===== config.mk =====
export PLATFORM = asap7
export DESIGN_NAME = piso_framer
export DESIGN_NICKNAME = d
export VERILOG_FILES = /design/src/rtl/piso_framer.sv
export SDC_FILE = /design/constraint.sdc
export NUM_CORES = 1
export LEC_CHECK = 0
export CORE_AREA = 1 1 5.1 5.3
export CORNER = TC
export CTS_CLUSTER_DIAMETER = 10
export DETAILED_ROUTE_END_ITERATION = 8
export DIE_AREA = 0 0 6.1 6.3
export DONT_BUFFER_PORTS = 1
export PLACE_DENSITY = 0.78
export SLEW_MARGIN = 10
export SYNTH_ARGS = -nofsm -noshare
export SYNTH_HDL_FRONTEND = slang
export SYNTH_SLANG_ARGS = --single-unit

===== constraint.sdc =====
# times in ps, capacitances in fF
create_clock -name clk -period 450 [get_ports clk]
set_clock_uncertainty 5 [all_clocks]
set_input_delay 90 -clock clk [delete_from_list [all_inputs] [get_ports clk]]
set_output_delay 90 -clock clk [all_outputs]
set_load 1 [all_outputs]

===== src/rtl/piso_framer.sv =====
`default_nettype none
// ============================================================================
// Module      : piso_framer
// Description : Parallel-in, serial-out framer. Accepts a WIDTH-bit word over
//               a valid/ready handshake and sends it LSB first as
//               START(0), data bits, optional even-parity bit, STOP(1).
// Ports       : clk        - clock, rising-edge active
//               rst        - synchronous active-high reset
//               din        - parallel word, captured on accept
//               din_valid  - upstream word available
//               din_ready  - framer can take a word (IDLE or STOP)
//               sout       - registered serial line, idles high
//               busy       - registered, high from START through STOP
//               frame_done - registered, high during the STOP bit
// Revision    : 1.0 - initial release
// ============================================================================
module piso_framer #(
    parameter int WIDTH     = 4,
    parameter bit PARITY_EN = 1'b1
) (
    input  logic             clk,
    input  logic             rst,
    input  logic [WIDTH-1:0] din,
    input  logic             din_valid,
    output logic             din_ready,
    output logic             sout,
    output logic             busy,
    output logic             frame_done
);

    localparam int              c_cnt_w = (WIDTH > 1) ? $clog2(WIDTH) : 1;
    localparam logic [c_cnt_w-1:0] c_last = c_cnt_w'(WIDTH - 1);

    typedef enum logic [2:0] {
        S_IDLE   = 3'd0,
        S_START  = 3'd1,
        S_DATA   = 3'd2,
        S_PARITY = 3'd3,
        S_STOP   = 3'd4
    } state_t;

    state_t               r_state;
    state_t               w_state_n;
    logic [WIDTH-1:0]     r_shreg;
    logic [WIDTH-1:0]     w_shreg_n;
    logic [c_cnt_w-1:0]   r_cnt;
    logic [c_cnt_w-1:0]   w_cnt_n;
    logic                 r_par;
    logic                 w_par_n;
    logic                 w_sout_n;
    logic                 w_busy_n;
    logic                 w_done_n;
    logic                 w_accept;

    // Ready in STOP lets a new frame start with no idle gap.
    assign din_ready = (r_state == S_IDLE) || (r_state == S_STOP);
    assign w_accept  = din_valid && din_ready;

    always_ff @(posedge clk) begin
        if (rst) begin
            r_state    <= S_IDLE;
            r_shreg    <= '0;
            r_cnt      <= '0;
            r_par      <= 1'b0;
            sout       <= 1'b1;
            busy       <= 1'b0;
            frame_done <= 1'b0;
        end else begin
            r_state    <= w_state_n;
            r_shreg    <= w_shreg_n;
            r_cnt      <= w_cnt_n;
            r_par      <= w_par_n;
            sout       <= w_sout_n;
            busy       <= w_busy_n;
            frame_done <= w_done_n;
        end
    end

    always_comb begin
        w_state_n = r_state;
        w_shreg_n = r_shreg;
        w_cnt_n   = r_cnt;
        w_par_n   = r_par;

        case (r_state)
            S_IDLE: begin
                if (w_accept) begin
                    w_state_n = S_START;
                    w_shreg_n = din;
                    w_par_n   = ^din;
                end
            end
            S_START: begin
                w_state_n = S_DATA;
                w_cnt_n   = '0;
            end
            S_DATA: begin
                w_shreg_n = r_shreg >> 1;
                if (r_cnt == c_last) begin
                    w_state_n = PARITY_EN ? S_PARITY : S_STOP;
                end else begin
                    w_cnt_n = r_cnt + 1'b1;
                end
            end
            S_PARITY: begin
                w_state_n = S_STOP;
            end
            S_STOP: begin
                if (w_accept) begin
                    w_state_n = S_START;
                    w_shreg_n = din;
                    w_par_n   = ^din;
                end else begin
                    w_state_n = S_IDLE;
                end
            end
            default: begin
                w_state_n = S_IDLE;
            end
        endcase

        // Outputs are registered, so they are decoded from the next state:
        // the value lands on the pins in the same cycle the state does.
        w_sout_n = 1'b1;
        case (w_state_n)
            S_START:  w_sout_n = 1'b0;
            S_DATA:   w_sout_n = w_shreg_n[0];
            S_PARITY: w_sout_n = w_par_n;
            default:  w_sout_n = 1'b1;
        endcase
        w_busy_n = (w_state_n != S_IDLE);
        w_done_n = (w_state_n == S_STOP);
    end

endmodule
`default_nettype wire


==> results of run 1 <==
placed cells by master, fill, tap and decap left out:
master	n
AND2x2	3
AND3x1	4
AND4x2	1
AO21x1	4
AO221x2	1
AOI21x1	6
AOI22x1	2
BUFx2	3
DFFHQNx1	12
INVx1	12
INVx6	1
NAND2x1	5
NAND3x1	1
NOR2x1	1
OA21x2	5
OR2x2	1
OR3x1	5
OR4x2	1
OR5x1	1
XNOR2x1	1
XNOR2x2	1
XOR2x2	2
layer usage:
layer | part of all wire [%] | up-vias
M5 | 6.3 | 0
M4 | 12 | 10
M2 | 39 | 290
M7 | 0 | -
M6 | 0 | 0
M1 | - | 240
M3 | 43 | 28
cell families (layout without fill, tap and decap cells):
kind of cell | count (synthesis) | in the layout | share of synthesized area, %
xor+xnor | 4 | 4 | 6.73
buf+inv | 18 | 16 | 14.5
flops | 12 | 12 | 35.9
simple gates | 23 | 23 | 22.3
compound gates | 18 | 18 | 20.6
per-stage QoR:
stage | hold slack [ps] | cell area [um^2]
global placement | 58.6 | 9.86
finish | 34.8 | 10.1
CTS | 34.4 | 10.1
floorplan | 58.4 | 9.75
detailed placement | 59.4 | 9.86
global route | 32.0 | 10.1
registers in the layout, summed over array words and instances (netlist names):
register,count
sout,1
r_state,2
r_cnt,2
r_par,1
frame_done,1
r_shreg,4
busy,1
area by class of cell:
class / count / area (um^2)
Clock buffer: 3 / 0.219
Fill cell: 75 / 6.33
Inverter: 13 / 0.642
Multi-Input combinational cell: 45 / 4.84
Sequential cell: 12 / 3.50
Tap cell: 30 / 0.875
critical path, cell delays in order, from the launching register on:
cell      delay, ps
DFFHQNx1         84
NAND2x1          37
INVx1            16
worst min path at each step:
stage	to	slack, ps
final	r_cnt[1]	35
after detailed placement	r_shreg[2]	59
after global placement	r_shreg[2]	59
after CTS	r_cnt[1]	34
after floorplan	r_shreg[1]	58
after global routing	r_shreg[1]	32
power groups by stage:
stage / Combinational, uW / Clock, uW / Sequential [uW]
5_1_grt: 15.7 / 17.8 / 38.1
6_report: 15.0 / 16.3 / 38.0
2_1_floorplan: 17.8 / 0 / 37.8
4_1_cts: 15.1 / 16.5 / 38.0
3_5_place_dp: 15.0 / 0 / 39.2
3_3_place_gp: 15.0 / 0 / 39.2
==> results.toml, run 1 <==
[routing]
drt_first_pass_iters = 2
wl_m4_um = 15
wl_m2_um = 49
first_iter_violations = 8
wl_um = 127
drcViolationCount = 0
num_vias = 568
ant_nets = 0
wl_m3_um = 54
drt-wirelength-per-cell_um = 1.23
via_per_inst = 5.51

[cts]
clock_tree.buffer_depth = 2
clk_pin_slew_ps = 20
post_cts_resized = 0
hold_buffers = 0
h-tree-depth = 1
cts_made_buffers = 3
cts_tree = "built"
cts_setup_buffers = 0
root_buffer = "BUFx2"
clock-sinks = 12
clk_latency_ps = 40

[power_and_ir_drop]
power.internal_uw = 50.3
power_density_nw_per_um2 = 6880
swShare_pct = 27.4
vdd_drop_max_mv = 1.62
p_sw_uw = 19.0
fin_total_pwr_uw = 69.3
total_leakage_power_uw = 0.00783
clkPwrFrac_pct = 23.5
combPwrFrac_pct = 21.7
seqPwrFrac_pct = 54.8

[timing]
fin_ws_ps = 176
final-hold-violation-count = 0
final.min_clock_period_ps = 274
relSlewSlack_pct = 67.7
setup_violations = 0
fin_crit_sh_pct = 60.8
worst_pin_slew_ps = 103
setup-tns-final_ps = 0
drv_slew = 0
rsz0062_at_grt = "false"
fmax_mhz = 3650

[cells_and_area]
fin_cells = 103
final_core_util_pct = 61.4
nets = 82
num_antenna_cells = 0
area_growth_pct = 3.29
drive_above_1_share_pct = 26.0

[setup_path]
cp_data_required_time_ps = 355
r2r_slack_ps = 215
critPathKind = "reg2out"
critical_path.endpoint = "din_ready"
critPathArrivalTime_ps = 179
r2r-end = "sout"
reg2reg_depth = 4
crit_start = "r_state[1]"
critPathLaunchType = "flop"
crit_path_end_kind = "output pin"
rr_startpoint = "r_state[1]"
cp_max_fo = 10

[placement]
dp_hpwl_um = 97.6
gp_congestion = 0.482
portBuffers = 0
dp_slack_ps = 219
dp_cells = 100

[synth]
synthTopCellsByCount = "DFFHQNx1 (12), INVx1 (12), AOI21x1 (6)"
ys_warn_count = 1
yosys.area.top_type_share_pct = 35.9
syn-instance-count = 75
synth_seq_cells = 12
syn-num-nets = 82
syn_area_per_cell_um2 = 0.130
synth_area_leaders = "DFFHQNx1 (36%), AOI21x1 (7.2%), INVx1 (5.4%)"
synthArstFlopShare_pct = 0
yosysSeqAreaShare_pct = 35.9
synth.cell_area_um2 = 9.75
synth.largest_area_cell = "DFFHQNx1"
ys_types = 24
synth_ff_type = "DFFHQNx1"

[floorplanning]
die_y_um = 6.30
die-area_um2 = 38.4
core_um2 = 16.4
ios = 11
die_x_um = 6.10
initial_core_util_pct = 59.5
row_count = 15

[global_route]
grt_util_m2_pct = 10.3
grtUsageTotal_pct = 4.49
grt_overflow = 0
grt_max_degree = 11
m4_usage_pct = 2.87
grtUsagem3_pct = 6.67
grt_pass1_vias = 499
grt_pass1_wl_um = 210
grt-busiest-layer = "M2"

[hold_path]
hp-class = "in2reg"
min_from = "rst"
hold_depth = 1

[run]
cap_viol_max_count = 0

[status]
status = "finished, final reports clean"
Power figures use the tool's default switching activity.
==> inputs of run 2 (changes only) <==
--- a/config.mk
+++ b/config.mk
@@ -5,13 +5,12 @@
 export SDC_FILE = /design/constraint.sdc
 export NUM_CORES = 1
 export LEC_CHECK = 0
-export CORE_AREA = 1 1 5.1 5.3
+export CORE_UTILIZATION = 53
 export CORNER = TC
 export CTS_CLUSTER_DIAMETER = 10
 export DETAILED_ROUTE_END_ITERATION = 8
-export DIE_AREA = 0 0 6.1 6.3
 export DONT_BUFFER_PORTS = 1
-export PLACE_DENSITY = 0.78
+export PLACE_DENSITY = 0.73
 export SLEW_MARGIN = 10
 export SYNTH_ARGS = -nofsm -noshare
 export SYNTH_HDL_FRONTEND = slang
==> constraint.sdc (replaced) <==
# times in ps, capacitances in fF
create_clock -name clk -period 240 [get_ports clk]
set_clock_uncertainty 5 [all_clocks]
set_input_delay 48 -clock clk [delete_from_list [all_inputs] [get_ports clk]]
set_output_delay 48 -clock clk [all_outputs]
set_load 1 [all_outputs]
==> results.toml, run 2 (synthesized netlist as in run 1, its figures left out) <==
[hold_path]
hp-class = "in2reg"

[cells_and_area]
fill_cells = 94
largest-register = "r_shreg"
mostFrequentLayoutCell = "INVx1"
nets = 86
num_antenna_cells = 0
drive_above_1_share_pct = 32.1
reg_top3 = "r_shreg: 4 flops, r_cnt: 2 flops, r_state: 2 flops"
largest_reg_flops = 4
mostFrequentLayoutCells = "INVx1 (12), DFFHQNx1 (11), AOI21x1 (6)"
area_growth_pct = 8.07

[setup_path]
critPathKind = "reg2out"
cp_max_fo = 9
crit_path_end_kind = "output pin"
critPathLaunchType = "flop"
cp_data_required_time_ps = 187
critPathArrivalTime_ps = 174

[timing]
fin_crit_sh_pct = 94.6
drv_slew = 0
fmax_mhz = 4410
relSlewSlack_pct = 77.8
rsz0062_at_grt = "false"
final.min_clock_period_ps = 227
worst_pin_slew_ps = 71.0
final-hold-violation-count = 0
setup-tns-final_ps = 0
setup_violations = 0

[cts]
clock-sinks = 12
cts_tree = "built"
h-tree-depth = 1
cts_made_buffers = 3
clk_pin_slew_ps = 24
clock_tree.buffer_depth = 2
root_buffer = "BUFx2"
clk_latency_ps = 42

[routing]
via_per_inst = 5.52
drcViolationCount = 0
ant_nets = 0
drt-wirelength-per-cell_um = 1.28
drt_first_pass_iters = 2
num_vias = 596
first_iter_violations = 4
wl_um = 138

[global_route]
grt_pass1_vias = 572
grtUsageTotal_pct = 4.65
grt_pass1_wl_um = 234
grt_overflow = 0
grt_max_degree = 10

[floorplanning]
core_um2 = 17.1
ios = 11
die_y_um = 6.29
initial_core_util_pct = 57.2
row_count = 15
die-area_um2 = 39.6
die_x_um = 6.29

[power_and_ir_drop]
power_density_nw_per_um2 = 13500
total_leakage_power_uw = 0.00857
vdd_drop_max_mv = 3.86
fin_total_pwr_uw = 143

[placement]
portBuffers = 0
gp_congestion = 0.488
dp_hpwl_um = 110

[run]
cap_viol_max_count = 0

[status]
status = "finished, final reports clean"
==> run 2: final timing paths <==
check | start | end | slack, ps | cells after the start
setup / recovery | r_state[0] | din_ready | 13 | 2
hold / removal | din[2] | r_shreg[2] | 3 | 2
setup reg to reg | r_state[1] | sout | 16 | 4
hold reg to reg | r_shreg[1] | r_shreg[1] | 60 | 2
==> run 2: worst max-delay path, stage by stage, from the launching register on <==
cell      delay [ps]
DFFHQNx2          82
NAND2x1           34
INVx1             15
==> run 2: final cells by class <==
type                    count  area (um^2)  area share [%]
multi-input cells          45         4.84            45.9
flip-flops and latches     12         3.51            33.3
well taps                  30        0.875            8.30
clock buffers               4        0.335            3.18
inverters                  13        0.642            6.09
repair buffers              4        0.335            3.18
==> run 2: where the power goes <==
group | switching (uW) | internal, uW
sequential | 4.64 | 66.2
combinational | 14.4 | 16.6
clock | 20.5 | 20.4
total | 39.5 | 103
==> run 2: metrics by stage <==
stage / cell area, um^2 / instances / setup WS [ps] / utilization [%] / hold WS, ps
after floorplan: 9.75 / 75 / 40.7 / - / 50.3
after detailed placement: 10.1 / 103 / 18.8 / 59.3 / 38.5
final: 10.5 / 108 / 13.0 / 61.8 / 3.01
after global placement: 10.1 / 103 / 20.9 / 59.3 / 38.3
after global routing: 10.5 / 108 / 6.63 / 61.8 / 0.630
after CTS: 10.5 / 108 / 4.59 / 61.7 / 2.78
==> run 2: timing repair <==
action,4_1_cts,5_1_grt
hold buffers,1,0
endpoints found under the setup margin,0,1
gates resized for setup,0,1
endpoints found under the hold margin,4,0
setup buffers,0,0
==> run 2: routing by layer <==
metal | wire length [um] | GRT usage, % | vias up
M2 | 54 | 9.75 | 303
M4 | 11 | 2.37 | 12
M3 | 62 | 7.74 | 32
M7 | 0 | 0 | -
M5 | 10 | 3.27 | 0
M1 | - | - | 249
M6 | 0 | 0 | 0
==> inputs of run 3 (changes only) <==
--- a/config.mk
+++ b/config.mk
@@ -5,12 +5,13 @@
 export SDC_FILE = /design/constraint.sdc
 export NUM_CORES = 1
 export LEC_CHECK = 0
+export CORE_MARGIN = 1
 export CORE_UTILIZATION = 53
 export CORNER = TC
 export CTS_CLUSTER_DIAMETER = 10
 export DETAILED_ROUTE_END_ITERATION = 8
 export DONT_BUFFER_PORTS = 1
-export PLACE_DENSITY = 0.73
+export PLACE_DENSITY = 0.74
 export SLEW_MARGIN = 10
 export SYNTH_ARGS = -nofsm -noshare
 export SYNTH_HDL_FRONTEND = slang
==> results.toml, run 3 (synthesized netlist as in run 1, its figures left out) <==
[cells_and_area]
reg_top3 = "r_shreg: 4 flops, r_cnt: 2 flops, r_state: 2 flops"
largest-register = "r_shreg"
fill_cells = 87
num_antenna_cells = 0
largest_reg_flops = 4
multi_input_area_um2 = 4.84
mostFrequentLayoutCells = "INVx1 (12), DFFHQNx1 (11), AOI21x1 (6)"
drive_above_1_share_pct = 31.2
nets = 86
seqCellArea_um2 = 3.51
mostFrequentLayoutCell = "INVx1"
area_growth_pct = 6.88

[routing]
drt-wirelength-per-cell_um = 1.34
drcViolationCount = 0
via_per_inst = 5.93
wl_um = 143
drt_first_pass_iters = 2
ant_nets = 0
num_vias = 634
first_iter_violations = 15

[cts]
clk_pin_slew_ps = 22
cts_made_buffers = 3
h-tree-depth = 1
clk_latency_ps = 40
root_buffer = "BUFx2"
clock_tree.buffer_depth = 2
clock-sinks = 12
cts_setup_buffers = 0
cts_tree = "built"

[power_and_ir_drop]
total_leakage_power_uw = 0.00843
power_density_nw_per_um2 = 12800
vdd_drop_max_mv = 4.18

[floorplanning]
core_um2 = 17.1
die_y_um = 6.29
die_x_um = 6.29
ios = 11
die-area_um2 = 39.6
row_count = 15
initial_core_util_pct = 57.2

[global_route]
grt_max_degree = 10
grt_overflow = 0
grt_pass1_wl_um = 247
grtUsageTotal_pct = 4.71
grt_pass1_vias = 607

[timing]
setup_violations = 0
final.min_clock_period_ps = 229
drv_slew = 0
fin_crit_sh_pct = 95.4
setup-tns-final_ps = 0
hold_ws_ps = 4.56
worst_pin_slew_ps = 67.4
rsz0062_at_grt = "false"
fmax_mhz = 4370
relSlewSlack_pct = 78.9
final-hold-violation-count = 0

[run]
cap_viol_max_count = 0

[setup_path]
critPathArrivalTime_ps = 176
critPathKind = "reg2out"
cp_max_fo = 9
critPathLaunchType = "flop"
cp_data_required_time_ps = 187
reg2reg_depth = 4
crit_path_end_kind = "output pin"

[placement]
gp_congestion = 0.489
dp_hpwl_um = 111
portBuffers = 0

[hold_path]
hold_depth = 2
hp-class = "in2reg"

[status]
status = "finished, final reports clean"
## run 3: final cells by class
cell class	count	share of cell area, %
Multi-Input combinational cell	45	46.4
Sequential cell	12	33.7
Clock buffer	3	2.10
Timing Repair Buffer	4	3.22
Inverter	13	6.15
Tap cell	30	8.39
## run 3: what timing repair did
| item | 4_1_cts | 5_1_grt |
|---|---|---|
| resized for setup | 0 | 1 |
| endpoints found under the hold margin | 4 | 0 |
| hold buffers | 1 | 0 |
| setup endpoints to repair | 0 | 1 |
## run 3: worst paths after layout
check / start / endpoint / slack, ps
worst max register to register: r_state[1] / sout / 17
worst min register to register: r_shreg[2] / r_shreg[2] / 61
worst max-delay path: r_state[0] / din_ready / 11
worst min-delay path: din[1] / r_shreg[1] / 5
## run 3: per-layer routing
metal / routed length [um] / track usage, % / up-vias
M7: 0 / 0 / -
M2: 53 / 9.29 / 333
M6: 0 / 0 / 0
M4: 17 / 2.89 / 7
M3: 66 / 9.07 / 46
M1: - / - / 248
M5: 6 / 1.79 / 0
## run 3: worst max-delay path, cell delays in order, from the launching register on
cell	delay, ps
DFFHQNx2	83
NAND2x1	35
INVx1	16
## run 3: report_power, final
| part | switching [uW] | total [uW] | internal, uW |
|---|---|---|---|
| registers | 4.62 | 70.9 | 66.3 |
| clock network | 18.5 | 31.4 | 12.9 |
| logic | 14.7 | 31.3 | 16.7 |
## run 3: through the flow
stage	total power [uW]	setup WS, ps	instance area [um^2]	instances	util (%)
finish	134	11.1	10.4	107	61.1
global route	138	4.28	10.4	107	61.1
CTS	134	3.62	10.4	107	61.0
detailed placement	104	19.4	10.1	103	59.3
global placement	103	21.5	10.1	103	59.3
floorplan	104	40.7	9.75	75	-
